## src/rtl/instr_encoder.sv

```systemverilog
// RV32I instruction encoder: packs fields and a signed immediate into a 32-bit word.
// Two-stage valid/ready pipeline with range/alignment checking and a saturating error counter.
module instr_encoder #(
  parameter int          CNT_W     = 16,
  parameter logic [31:0] NOP_INSTR = 32'h0000_0013
) (
  input  logic             clk,
  input  logic             reset_n,
  input  logic             in_valid,
  output logic             in_ready,
  input  logic [6:0]       in_opcode,
  input  logic [4:0]       in_rd,
  input  logic [4:0]       in_rs1,
  input  logic [4:0]       in_rs2,
  input  logic [2:0]       in_funct3,
  input  logic [6:0]       in_funct7,
  input  logic [31:0]      in_imm,
  output logic             out_valid,
  input  logic             out_ready,
  output logic [31:0]      out_instr,
  output logic [2:0]       out_err,
  input  logic             err_clr,
  output logic [CNT_W-1:0] err_cnt
);

  typedef enum logic [2:0] {
    FMT_R, FMT_I, FMT_S, FMT_B, FMT_U, FMT_J, FMT_X
  } fmt_e;

  localparam logic [2:0] ERR_NONE  = 3'd0;
  localparam logic [2:0] ERR_RANGE = 3'd1;
  localparam logic [2:0] ERR_ALIGN = 3'd2;
  localparam logic [2:0] ERR_ULOW  = 3'd3;
  localparam logic [2:0] ERR_OPC   = 3'd4;

  function automatic fmt_e decode_fmt(input logic [6:0] op);
    fmt_e f;
    case (op)
      7'b0110011:                         f = FMT_R;
      7'b0010011, 7'b0000011, 7'b1100111: f = FMT_I;
      7'b0100011:                         f = FMT_S;
      7'b1100011:                         f = FMT_B;
      7'b0110111, 7'b0010111:             f = FMT_U;
      7'b1101111:                         f = FMT_J;
      default:                            f = FMT_X;
    endcase
    return f;
  endfunction

  // Checks are ordered by priority: opcode, alignment, range, U low bits.
  function automatic logic [2:0] check_imm(input fmt_e f, input logic signed [31:0] imm);
    logic [2:0] e;
    e = ERR_NONE;
    if (f == FMT_X)
      e = ERR_OPC;
    else if ((f == FMT_B || f == FMT_J) && imm[0])
      e = ERR_ALIGN;
    else if ((f == FMT_I || f == FMT_S) && (imm[31:11] != {21{imm[31]}}))
      e = ERR_RANGE;
    else if (f == FMT_B && (imm[31:12] != {20{imm[31]}}))
      e = ERR_RANGE;
    else if (f == FMT_J && (imm[31:20] != {12{imm[31]}}))
      e = ERR_RANGE;
    else if (f == FMT_U && (imm[11:0] != 12'd0))
      e = ERR_ULOW;
    return e;
  endfunction

  function automatic logic [31:0] pack(
    input fmt_e              f,
    input logic [6:0]        op,
    input logic [4:0]        rd,
    input logic [4:0]        rs1,
    input logic [4:0]        rs2,
    input logic [2:0]        f3,
    input logic [6:0]        f7,
    input logic signed [31:0] imm
  );
    logic [31:0] w;
    case (f)
      FMT_R:   w = {f7, rs2, rs1, f3, rd, op};
      FMT_I:   w = {imm[11:0], rs1, f3, rd, op};
      FMT_S:   w = {imm[11:5], rs2, rs1, f3, imm[4:0], op};
      FMT_B:   w = {imm[12], imm[10:5], rs2, rs1, f3, imm[4:1], imm[11], op};
      FMT_U:   w = {imm[31:12], rd, op};
      FMT_J:   w = {imm[20], imm[10:1], imm[11], imm[19:12], rd, op};
      default: w = NOP_INSTR;
    endcase
    return w;
  endfunction

  function automatic logic [CNT_W-1:0] sat_inc(input logic [CNT_W-1:0] c);
    return (&c) ? c : c + 1'b1;
  endfunction

  logic s1_valid, s2_valid;
  logic s1_adv, s2_adv;

  logic [6:0]        opcode_p1;
  logic [4:0]        rd_p1, rs1_p1, rs2_p1;
  logic [2:0]        funct3_p1;
  logic [6:0]        funct7_p1;
  logic signed [31:0] imm_p1;
  fmt_e              fmt_p1;
  logic [2:0]        err_p1;

  logic [31:0]       instr_p1;

  assign s2_adv    = !s2_valid || out_ready;
  assign s1_adv    = !s1_valid || s2_adv;
  assign in_ready  = s1_adv;
  assign out_valid = s2_valid;

  // Stage 1: capture fields, decoded format and error code.
  always_ff @(posedge clk) begin
    if (in_valid && s1_adv) begin
      opcode_p1 <= in_opcode;
      rd_p1     <= in_rd;
      rs1_p1    <= in_rs1;
      rs2_p1    <= in_rs2;
      funct3_p1 <= in_funct3;
      funct7_p1 <= in_funct7;
      imm_p1    <= in_imm;
      fmt_p1    <= decode_fmt(in_opcode);
      err_p1    <= check_imm(decode_fmt(in_opcode), in_imm);
    end
  end

  assign instr_p1 = (err_p1 != ERR_NONE) ? NOP_INSTR :
                    pack(fmt_p1, opcode_p1, rd_p1, rs1_p1, rs2_p1, funct3_p1, funct7_p1, imm_p1);

  // Stage 2: packed word held stable while downstream stalls.
  always_ff @(posedge clk or negedge reset_n) begin
    if (!reset_n) begin
      s1_valid  <= 1'b0;
      s2_valid  <= 1'b0;
      out_instr <= '0;
      out_err   <= '0;
      err_cnt   <= '0;
    end else begin
      if (s1_adv)
        s1_valid <= in_valid;
      if (s2_adv) begin
        s2_valid <= s1_valid;
        if (s1_valid) begin
          out_instr <= instr_p1;
          out_err   <= err_p1;
        end
      end
      if (err_clr)
        err_cnt <= '0;
      else if (s2_valid && out_ready && out_err != ERR_NONE)
        err_cnt <= sat_inc(err_cnt);
    end
  end

endmodule

```

## config.mk

```make
export PLATFORM = asap7
export DESIGN_NAME = instr_encoder
export DESIGN_NICKNAME = d
export VERILOG_FILES = /design/src/rtl/instr_encoder.sv
export SDC_FILE = /design/constraint.sdc
export NUM_CORES = 1
export LEC_CHECK = 0
export ABC_AREA = 1
export BUFFER_PORTS_ARGS = -buffer_cell BUFx2_ASAP7_75t_R
export CAP_MARGIN = 20
export CELL_PAD_IN_SITES_DETAIL_PLACEMENT = 1
export CELL_PAD_IN_SITES_GLOBAL_PLACEMENT = 1
export CORE_UTILIZATION = 40
export CORNER = TC
export CTS_CLUSTER_SIZE = 25
export DETAILED_ROUTE_END_ITERATION = 8
export GPL_ROUTABILITY_DRIVEN = 0
export PLACE_DENSITY_LB_ADDON = 0.1
export SETUP_SLACK_MARGIN = 30.0
export SLEW_MARGIN = 0
export SYNTH_ARGS = -nofsm -noshare
export SYNTH_HDL_FRONTEND = slang
export SYNTH_SLANG_ARGS = --single-unit
```

## constraint.sdc

```tcl
# times in ps, capacitances in fF
create_clock -name clk -period 278 [get_ports clk]
set_clock_uncertainty 5 [all_clocks]
set_input_delay 0 -clock clk [delete_from_list [all_inputs] [get_ports clk]]
set_output_delay 0 -clock clk [all_outputs]
set_load 5 [all_outputs]
```

# ---- Word level (Yosys, flattened, before mapping)
# Index checks and enable logic that the tools add are counted.
dict set report classes {
  n_eq_ne 24
  add_sub_neg 1
  reduce_logical 25
  muxes 12
}
# operator count
set op_table {}
lappend op_table {{32-bit case mux with 6 select lines} 1}
lappend op_table {{16-bit 2-to-1 mux} 3}
lappend op_table {{32-bit 2-to-1 mux} 1}
lappend op_table {{7-bit by 6-bit equality test with 1-bit output, second input constant} 3}
lappend op_table {{7-bit equality test, second input constant} 3}
lappend op_table {{20-bit != test} 1}
lappend op_table {{19-bit != test} 1}
lappend op_table {{3-bit case mux with 6 select lines} 1}
lappend op_table {{16-bit by 1-bit adder with 16-bit output, second input constant} 1}
lappend op_table {{16-bit AND reduction} 1}
lappend op_table {{3-bit equality test, second input constant} 5}
lappend op_table {{7-bit by 5-bit equality test with 1-bit output, second input constant} 2}
lappend op_table {{3-bit by 2-bit equality test with 1-bit output, second input constant} 4}
lappend op_table {{12-bit nonzero test} 1}
lappend op_table {{11-bit != test} 1}
lappend op_table {{2-bit 2-to-1 mux} 5}
lappend op_table {{1-bit logical AND} 8}
lappend op_table {{7-bit by 2-bit equality test with 1-bit output, second input constant} 1}
lappend op_table {{3-bit by 1-bit equality test with 1-bit output, second input constant} 2}
lappend op_table {{3-bit nonzero test} 2}
lappend op_table {{1-bit logical OR} 4}
lappend op_table {{2-bit AND reduction} 2}
lappend op_table {{2-bit OR reduction} 2}
lappend op_table {{3-bit logical NOT} 1}
lappend op_table {{5 further kinds} 6}
dict set report totals {
  regBits 123
  elab_cells 77
  output_inout_bits 53
}

# ---- Logic depth before layout (Yosys ltp)
# Gate-level depths: netlist of the first run.
dict set report logic_depth {
  depth_word 12
  mapped_depth 10
  mapped_depth_nobuf 10
}

# ---- Worst setup path before layout of the first run
# OpenSTA, ideal clock, no wires.
dict set report synth_timing {
  kind {register to register}
  start {register err_cnt[1]}
  end {register err_cnt[1]}
  arrival_time_ps 265.4
  path_slack_ps -18.3
  path_stages_with_launch 11
  cell_sequence {DFFASRHQNx1 NOR2x2 NAND2x2 NOR2x2 NAND2x2 INVx3 AOI21x1 NOR2x2 INVx8 NAND2x2 AOI21x1}
}
dict set report synth_via {
  elab_chain_len 4
}
# element line_no
set synth_rtl {}
lappend synth_rtl {{start, declared} 23} ;# output logic [CNT_W-1:0] err_cnt
lappend synth_rtl {{start signal, assigned} 153} ;# err_cnt <= sat_inc(err_cnt);
lappend synth_rtl {{16-bit by 1-bit adder with 16-bit output} 93} ;# return (&c) ? c : c + 1'b1;
lappend synth_rtl {{16-bit 2-to-1 mux} 93}
lappend synth_rtl {{16-bit 2-to-1 mux} 152} ;# else if (s2_valid && out_ready && out_err != ERR_NONE)
lappend synth_rtl {{16-bit 2-to-1 mux} 150} ;# if (err_clr)
# Parallel ways exist; a longest one is shown, timed or not. The select of a mux whose other input is x is not followed.
# A chain may end at the register's enable or synchronous reset.

# ---- Worst setup path in the final report of the first run
dict set report layout_timing {
  start {register err_cnt[0]}
  end {register err_cnt[12]}
}
# Same word-level chain as after synthesis.

==> results.cfg, run 1 <==
[status]
outcome = complete, no violations

[worst_hold_path]
hp-class = primary input to flip-flop
hold_start = in_imm[25]
hold_depth = 6
hold-path-endpoint = imm_p1[25]

[timing]
slew_viol_final = 0
finalCriticalPeriod_ps = 276
fin_ws_ps = 2.35
timing.final.crit_share = 0.992
slew_headroom = 0.599
timing.hold.ws_ps = 2.56
finalHoldViolations = 0
setup_violations = 0
max_freq_mhz = 3630
finalSetupTns_ps = 0
rsz0062_at_grt = yes
tightestPinTransition_ps = 128

[layout]
areaGrowthSynthToFinish_pct = 59.8
final_nets = 1296
diodes = 0
layout.cells.most_common = BUFx2
most-common-layout-cells = BUFx2 (423), INVx1 (93), AO21x1 (89), NOR2x1 (74), DFFHQNx1 (70)
drive_gt1_frac = 0.535
finish.utilization = 0.646
fillers = 1776
fin_cells = 1350

[setup_path]
path_max_fanout = 8
reg2reg_from = err_cnt[0]
crit_type = flip-flop to flip-flop
endpoint_kind = flip-flop
ff2ff_setup_slack_ps = 2
cp-start-kind = flip-flop
reg2regPathDepth = 9
r2r-end = err_cnt[12]
critPathArrivalTime_ps = 333
cp.required_ps = 335

[flow_run]
max_cap_viol_count = 0

[clocking]
insertion_delay_ps = 85
cts-htree-levels = 4
cts-root-buf = BUFx4
cts_buffer_depth = 2
cts-buffers-inserted = 17
cts_tree = built
clk_pin_slew_worst_paths_ps = 15
cts_sinks = 123

[die]
core_area_um2 = 222
row_count = 55
die_w_um = 17.0
fp.dieH_um = 17.0
io_pins = 122
initial_core_util = 0.404
die_area_um2 = 289

[power_and_ir_drop]
ir_drop_uv = 4420
powerDensity_nw_per_um2 = 10700
p_leak_nw = 125

[grt]
grt_max_degree = 28
grt-ovfl-total = 0
grt_first_pass_wirelength_um = 3910
grtUsageTotal = 0.108
grt_pass1_vias = 7761

[routing]
detail-route-antenna-nets = 0
route.detailed.drc = 0
firstDrtPassIters = 4
wl_per_cell_um = 2.30
viasPerCell = 6.22
drt-initial-drc-count = 130
wl_um = 3100
num_vias = 8397

[synth]
yosys_warnings = 1
syn-instance-count = 680
ys_ff_latch = 123
synthDistinctLibCells = 38
synth_seq_area_share = 0.451
syn-cell-area_um2 = 89.8
avgSynthCellArea_um2 = 0.132

[placement]
port_buffers = 121
placed_cells = 972
dp_slack_ps = 0.802
hpwlAfterDp_um = 1670
[state kept, by name (all words and copies together), names as in the netlist, 5 cells and up]
| signal | cells |
|---|---|
| imm_p1 | 32 |
| opcode_p1 | 7 |
| funct7_p1 | 7 |
| err_cnt | 16 |
| out_instr | 32 |
| rs1_p1 | 5 |
| rd_p1 | 5 |
| rs2_p1 | 5 |
[synthesized netlist by cell type]
cell type,count,share of area
XNOR2x2,2,0.0036
DFFHQNx1,70,0.23
AO21x1,89,0.087
OA22x2,2,0.0032
AOI21x1,19,0.025
INVx3,1,0.00081
OA211x2,6,0.0078
AND4x2,1,0.0013
INVx8,1,0.0016
INVx2,5,0.0032
INVx1,101,0.049
BUFx6f,1,0.0016
AO22x1,19,0.028
NAND2x2,4,0.0065
AND3x2,1,0.0011
AND2x2,17,0.017
BUFx4f,1,0.0013
NOR2x2,3,0.0049
AO32x1,2,0.0026
OAI22x1,17,0.028
OAI21x1,15,0.019
NAND2x1,45,0.044
AO221x1,3,0.0049
NAND3x1,11,0.020
OA21x2,7,0.0080
AOI22x1,4,0.0065
DFFASRHQNx1,53,0.22
NOR2x1,116,0.11
BUFx3,1,0.00097
XOR2x2,1,0.0018
AND4x1,2,0.0023
NOR3x1,2,0.0036
BUFx2,27,0.022
OR4x1,7,0.0080
TIEHIx1,1,0.00049
AND2x4,1,0.0016
OR3x1,8,0.0078
AND3x1,14,0.014
[per-layer routing]
layer | track usage | wire length (um) | part of all wire | vias up
M1 | - | - | - | 3250
M2 | 0.219 | 1030 | 0.33 | 4624
M3 | 0.244 | 1780 | 0.57 | 434
M4 | 0.0267 | 202 | 0.065 | 87
M5 | 0.0326 | 87 | 0.028 | 2
M6 | 0 | 0 | 0 | 0
M7 | 0 | 0 | 0 | -
[worst max-delay path, cell delays in order (launching register included)]
cell         delay [ps]
DFFASRHQNx1          68
NOR2x2               20
NAND2x2              18
NOR2x2               15
NAND2x2              19
INVx3                10
AOI21x1              22
NOR2x2               27
BUFx6f               31
OAI21x1              16
[area by class of cell]
| cell class | instances | area [um2] | share of cell area |
|---|---|---|---|
| tie cells | 53 | 2.32 | 0.0162 |
| flip-flops and latches | 123 | 40.5 | 0.282 |
| repair buffers | 506 | 41.7 | 0.290 |
| clock inverters | 11 | 1.01 | 0.00701 |
| multi-input cells | 418 | 45.5 | 0.317 |
| well taps | 110 | 3.21 | 0.0223 |
| clock buffers | 21 | 4.16 | 0.0290 |
| inverters | 108 | 5.15 | 0.0359 |
[cell families (layout without fill, tap and decap cells)]
logic type / after synthesis / count (layout) / synth area share
AO/OA/AOI/OAI: 183 / 183 / 0.219
XOR/XNOR: 3 / 3 / 0.00536
buffers and inverters: 138 / 646 / 0.0807
flip-flops: 123 / 123 / 0.451
other: 1 / 53 / 0.000487
AND/OR/NAND/NOR: 232 / 232 / 0.244
[report_power, final]
group	internal, W	leakage [nW]	switching (W)
registers	0.000501	23.9	0.0000532
clock network	0.000328	7.39	0.000247
logic	0.000208	93.9	0.000198
total	0.00104	125	0.000499
[worst max-delay path by stage]
stage | start | end | slack [ps] | depth (start not counted)
CTS | err_cnt[1] | err_cnt[11] | 2 | 10
global placement | err_cnt[1] | err_cnt[10] | 6 | 10
finish | err_cnt[0] | err_cnt[12] | 2 | 9
global route | err_cnt[0] | err_cnt[10] | -8 | 10
floorplan | err_cnt[1] | err_cnt[1] | -17 | 10
detailed placement | err_cnt[1] | err_cnt[12] | 0.8 | 9
[repair_timing]
action | in CTS | in global routing
endpoints found under the setup margin | 105 | 101
setup buffers | 6 | 22
pin swaps | 7 | 22
hold endpoints to repair | 158 | 44
resized for setup | 21 | 113
cloned | 2 | 14
hold buffers | 203 | 99
[per-stage QoR]
| stage | power (W) | area [um2] |
|---|---|---|
| 2_1_floorplan | 0.000743 | 92.4 |
| 3_3_place_gp | 0.000813 | 106 |
| 3_5_place_dp | 0.000816 | 106 |
| 4_1_cts | 0.00144 | 128 |
| 5_1_grt | 0.00157 | 144 |
| 6_report | 0.00154 | 144 |
Power figures use the tool's default switching activity.
==> run 2: changes to the inputs <==
Settings changed: ABC_AREA 1 to not set, CORE_UTILIZATION 40 to 41.
==> results.cfg, run 2 <==
[status]
outcome = finished, violations left
violations = setup timing

[timing]
tightestPinTransition_ps = 246
fin_ws_ps = -25.3
finalCriticalPeriod_ps = 303
rsz0062_at_grt = yes
finalHoldViolations = 0
setup_violations = 7
max_freq_mhz = 3300
timing.final.crit_share = 1.09
slew_headroom = 0.232
finalSetupTns_ps = -134
slew_viol_final = 0

[setup_path]
reg2reg_from = err_cnt[3]
endpoint_kind = flip-flop
cp-start-kind = flip-flop
r2r-end = err_cnt[10]
path_max_fanout = 6
cp.required_ps = 334
ff2ff_setup_slack_ps = -25
reg2regPathDepth = 5
critPathArrivalTime_ps = 360
crit_type = flip-flop to flip-flop

[placement]
hpwlAfterDp_um = 1520
dp_slack_ps = -26.8
port_buffers = 121

[clocking]
cts-buffers-inserted = 17
cts-htree-levels = 4
cts-root-buf = BUFx4
clk_pin_slew_worst_paths_ps = 14
cts_sinks = 123
insertion_delay_ps = 84
cts_tree = built
cts_buffer_depth = 2

[worst_hold_path]
hp-class = primary input to flip-flop
hold_depth = 6
hold-path-endpoint = rs2_p1[0]
hold_start = in_rs2[0]

[die]
core_area_um2 = 206
io_pins = 122
die_area_um2 = 270
row_count = 53
die_w_um = 16.4
initial_core_util = 0.416
fp.dieH_um = 16.4

[routing]
route.detailed.drc = 0
wl_per_cell_um = 2.37
num_vias = 8406
drt-initial-drc-count = 151
firstDrtPassIters = 4
detail-route-antenna-nets = 0
viasPerCell = 6.71
wl_um = 2970

[grt]
grt_pass1_vias = 7247
grt_max_degree = 54
grt-ovfl-total = 0
grt_first_pass_wirelength_um = 3660
grtUsageTotal = 0.107

[layout]
top_regs = imm_p1 (32), out_instr (32), err_cnt (16)
areaGrowthSynthToFinish_pct = 60.4
layout.cells.most_common = BUFx2
diodes = 0
final_nets = 1202
drive_gt1_frac = 0.566
most-common-layout-cells = BUFx2 (417), AO21x1 (74), DFFHQNx1 (70), INVx1 (62)

[power_and_ir_drop]
p_int_w = 0.00105
seqPwrFrac = 0.371
power.share.clock = 0.397
powerDensity_nw_per_um2 = 10700
p_comb_frac = 0.233
ir_drop_uv = 4310
p_sw_w = 0.000427
p_leak_nw = 121
swShare = 0.290

[synth]
syn-instance-count = 614
avgSynthCellArea_um2 = 0.139
ys_ff_latch = 123
async_flop_share = 0.431
synth-main-ff-cell = DFFHQNx1
synth_area_leader_cell = DFFHQNx1
yosys_warnings = 1
synth_common_cells = AO21x1 (77), NOR2x1 (71), DFFHQNx1 (70)
synth.most_common_cell = AO21x1
ys_top_cells_by_area = DFFHQNx1 (24%), DFFASRHQNx1 (23%), AO21x1 (7.9%)
synth_top_area_frac = 0.239
synth_seq_area_share = 0.474
synthDistinctLibCells = 39
syn-cell-area_um2 = 85.5

[flow_run]
max_cap_viol_count = 0
-- run 2: changes by cell type in the layout (fill, tap and decap cells not counted), sizes merged, moves of 9 or more --
cell and delta:
NAND2 -10, OR3 +21, OA21 +15, INV -50, NAND3 -9, NOR2 -48, AOI21 -16, BUF -17
AO32 +10, AO21 -11
-- run 2: per-layer routing --
layer	vias to the layer above	GRT usage	wire length, um
M6	0	0	0
M2	4687	0.232	1010
M5	0	0.0261	88
M1	3104	-	-
M7	-	0	0
M3	520	0.230	1620
M4	95	0.0306	248
-- run 2: power by group through the flow --
stage / Sequential [W] / Combinational [W] / Clock (W)
finish: 0.000546 / 0.000343 / 0.000584
global placement: 0.000542 / 0.000200 / 0
detailed placement: 0.000543 / 0.000203 / 0
global route: 0.000548 / 0.000355 / 0.000601
floorplan: 0.000538 / 0.000161 / 0
CTS: 0.000533 / 0.000254 / 0.000580
-- run 2: worst max-delay path by stage --
stage,startpoint,end,cells past startpoint
after floorplan,err_cnt[0],err_cnt[10],5
after global placement,err_cnt[3],err_cnt[10],5
after detailed placement,err_cnt[3],err_cnt[10],5
after CTS,err_cnt[1],err_cnt[10],5
after global routing,err_cnt[2],err_cnt[10],5
final,err_cnt[3],err_cnt[10],5
-- run 2: per-stage QoR --
stage          area, um2  hold WS (ps)  cells  utilization  power, W
2_1_floorplan       89.3         -26.2    666            -  0.000699
3_3_place_gp         101          8.34    890        0.490  0.000742
3_5_place_dp         101          8.76    890        0.490  0.000746
4_1_cts              121         -35.4   1112        0.587   0.00137
5_1_grt              137          1.15   1252        0.667   0.00150
6_report             137          4.29   1252        0.667   0.00147
-- run 2: timing repair --
item	4_1_cts	5_1_grt
gates cloned	1	15
pin swaps	13	23
endpoints found under the setup margin	67	92
gates resized for setup	20	104
setup buffers	3	19
endpoints found under the hold margin	153	50
hold buffers	186	106
-- run 2: kinds of logic (layout without fill, tap and decap cells) --
family,Yosys count,after routing,synth area share
AOI/OAI and AO/OA,177,179,0.229
xor gates and xnor gates,5,5,0.00972
buffers and inverters,102,579,0.0653
DFF,123,123,0.474
other,1,53,0.000512
and+or+nand+nor,206,207,0.221
-- run 2: final cells by class --
| cell class | count | area, um2 |
|---|---|---|
| fillers | 1640 | 68.4 |
| multi-input cells | 391 | 43.3 |
| flip-flops and latches | 123 | 40.5 |
| repair buffers | 481 | 39.7 |
| clock buffers | 29 | 5.04 |
| well taps | 106 | 3.09 |
| inverters | 66 | 2.95 |
| tie cells | 53 | 2.32 |
| clock inverters | 3 | 0.233 |
-- run 2: worst max-delay path: stages, from the launching register on --
cell	delay [ps]
DFFASRHQNx1	61
OR4x1	54
OR5x1	66
OR4x2	56
AO21x1	26
AOI21x1	13
==> run 3: changes to the inputs <==
Settings changed: CORE_UTILIZATION 41 to 42, CTS_BUF_LIST set to BUFx8_ASAP7_75t_R.
==> results.cfg, run 3 (synthesized netlist as in run 2, its figures left out) <==
[status]
outcome = finished, violations left
violations = hold timing, setup timing

[timing]
max_freq_mhz = 3540
timing.final.crit_share = 1.02
slew_viol_final = 0
fin_ws_ps = -4.81
tightestPinTransition_ps = 184
finalHoldViolations = 2
finalCriticalPeriod_ps = 283
rsz0062_at_grt = yes
setup_violations = 3
slew_headroom = 0.425
timing.hold.ws_ps = -2.83

[power_and_ir_drop]
p_int_w = 0.000910
p_comb_frac = 0.205
power.share.clock = 0.383
seqPwrFrac = 0.412
p_total_w = 0.00129
ir_drop_uv = 3410
p_leak_nw = 103
p_sw_w = 0.000382
swShare = 0.295
powerDensity_nw_per_um2 = 10600

[grt]
grt_first_pass_wirelength_um = 3660
grt_max_degree = 54
grt_pass1_vias = 7187
busiest_layer = M3
m4_usage = 0.0268
use_m3 = 0.234
grtUsageTotal = 0.109
use_m2 = 0.234
grt-ovfl-total = 0

[routing]
wl_um = 2420
wl_m2_um = 876
route.detailed.drc = 0
detail-route-antenna-nets = 0
dr_wl_m3_um = 1270
drt-initial-drc-count = 193
num_vias = 7442
firstDrtPassIters = 4
wl_m4_um = 186
wl_per_cell_um = 2.13
viasPerCell = 6.55

[layout]
final_nets = 1089
top_regs = imm_p1 (32), out_instr (32), err_cnt (16)
regArea_um2 = 40.5
layout.cells.most_common = BUFx2
fillers = 1580
finish.utilization = 0.613
areaGrowthSynthToFinish_pct = 42.8
drive_gt1_frac = 0.470
fin_cells = 1137
most-common-layout-cells = BUFx2 (325), AO21x1 (74), DFFHQNx1 (70), NOR2x1 (68), INVx1 (64)
diodes = 0
fin_area_um2 = 122
multi_input_area_um2 = 40.4

[clocking]
cts-htree-levels = 4
clk_pin_slew_worst_paths_ps = 15
cts-buffers-inserted = 17
cts_buffer_depth = 2
cts_sinks = 123
cts_tree = built
cts-root-buf = BUFx8
insertion_delay_ps = 62

[setup_path]
cp.required_ps = 317
path_max_fanout = 6
endpoint_kind = flip-flop
critPathArrivalTime_ps = 322
ff2ff_setup_slack_ps = -5
crit_type = flip-flop to flip-flop
reg2reg_from = err_cnt[1]
cp-start-kind = flip-flop
r2r-end = err_cnt[13]
reg2regPathDepth = 5

[placement]
port_buffers = 121
hpwlAfterDp_um = 1530
placed_cells = 888
postPlaceCellArea_um2 = 101

[die]
die_area_um2 = 265
fp.dieH_um = 16.3
initial_core_util = 0.429
row_count = 52
io_pins = 122
core_area_um2 = 199
die_w_um = 16.3

[worst_hold_path]
hp-class = primary input to asynchronous set/reset pin

[flow_run]
max_cap_viol_count = 0
==> run 3: power by group through the flow <==
| stage | logic, W | clock network (W) | registers (W) |
|---|---|---|---|
| 5_1_grt | 0.000277 | 0.000513 | 0.000535 |
| 4_1_cts | 0.000249 | 0.000497 | 0.000532 |
| 3_3_place_gp | 0.000199 | 0 | 0.000543 |
| 2_1_floorplan | 0.000161 | 0 | 0.000538 |
| 6_report | 0.000264 | 0.000495 | 0.000533 |
| 3_5_place_dp | 0.000202 | 0 | 0.000544 |
==> run 3: area by class of cell <==
| cell class | instances | share of cell area |
|---|---|---|
| Timing Repair Buffer | 369 | 0.232 |
| Clock buffer | 22 | 0.0315 |
| Inverter | 66 | 0.0240 |
| Multi-Input combinational cell | 390 | 0.331 |
| Sequential cell | 123 | 0.332 |
| Tie cell | 53 | 0.0190 |
| Clock inverter | 10 | 0.00645 |
| Tap cell | 104 | 0.0248 |
==> run 3: worst max path at each step <==
stage	startpoint	to	slack (ps)	cells past startpoint
floorplan	err_cnt[0]	err_cnt[10]	-27	5
global placement	err_cnt[3]	err_cnt[10]	-19	5
detailed placement	err_cnt[2]	err_cnt[10]	-26	5
CTS	err_cnt[1]	err_cnt[13]	-6	5
global route	err_cnt[1]	err_cnt[13]	-13	5
finish	err_cnt[1]	err_cnt[13]	-5	5
==> run 3: metrics by stage <==
step,hold WS [ps],setup TNS (ps),worst slack [ps]
after floorplan,-26.2,-130,-26.8
after global placement,8.46,-67.5,-18.7
after detailed placement,8.76,-113,-26.2
after CTS,-9.26,-11.9,-5.55
after global routing,0.293,-60.2,-13.1
final,-2.83,-9.64,-4.81
==> run 3: timing repair <==
action                                  in CTS  in global routing
resized for setup                            5                 19
endpoints found under the hold margin      133                 18
setup buffers                                5                  6
pin swaps                                   18                 14
hold buffers                               186                 18
endpoints found under the setup margin      65                 54
cloned                                       1                  1
==> run 3: metal layers <==
metal  part of all wire  vias up
M1                    -     2878
M2                 0.36     4069
M3                 0.53      404
M4                0.077       91
M5                0.034        0
M6                    0        0
M7                    0        -
==> run 3: critical path: stages, from the launching register on <==
cell and delay (ps):
DFFASRHQNx1 62, OR4x1 45, OR5x1 57, OR5x1 57, XNOR2x1 17, AND2x4 20
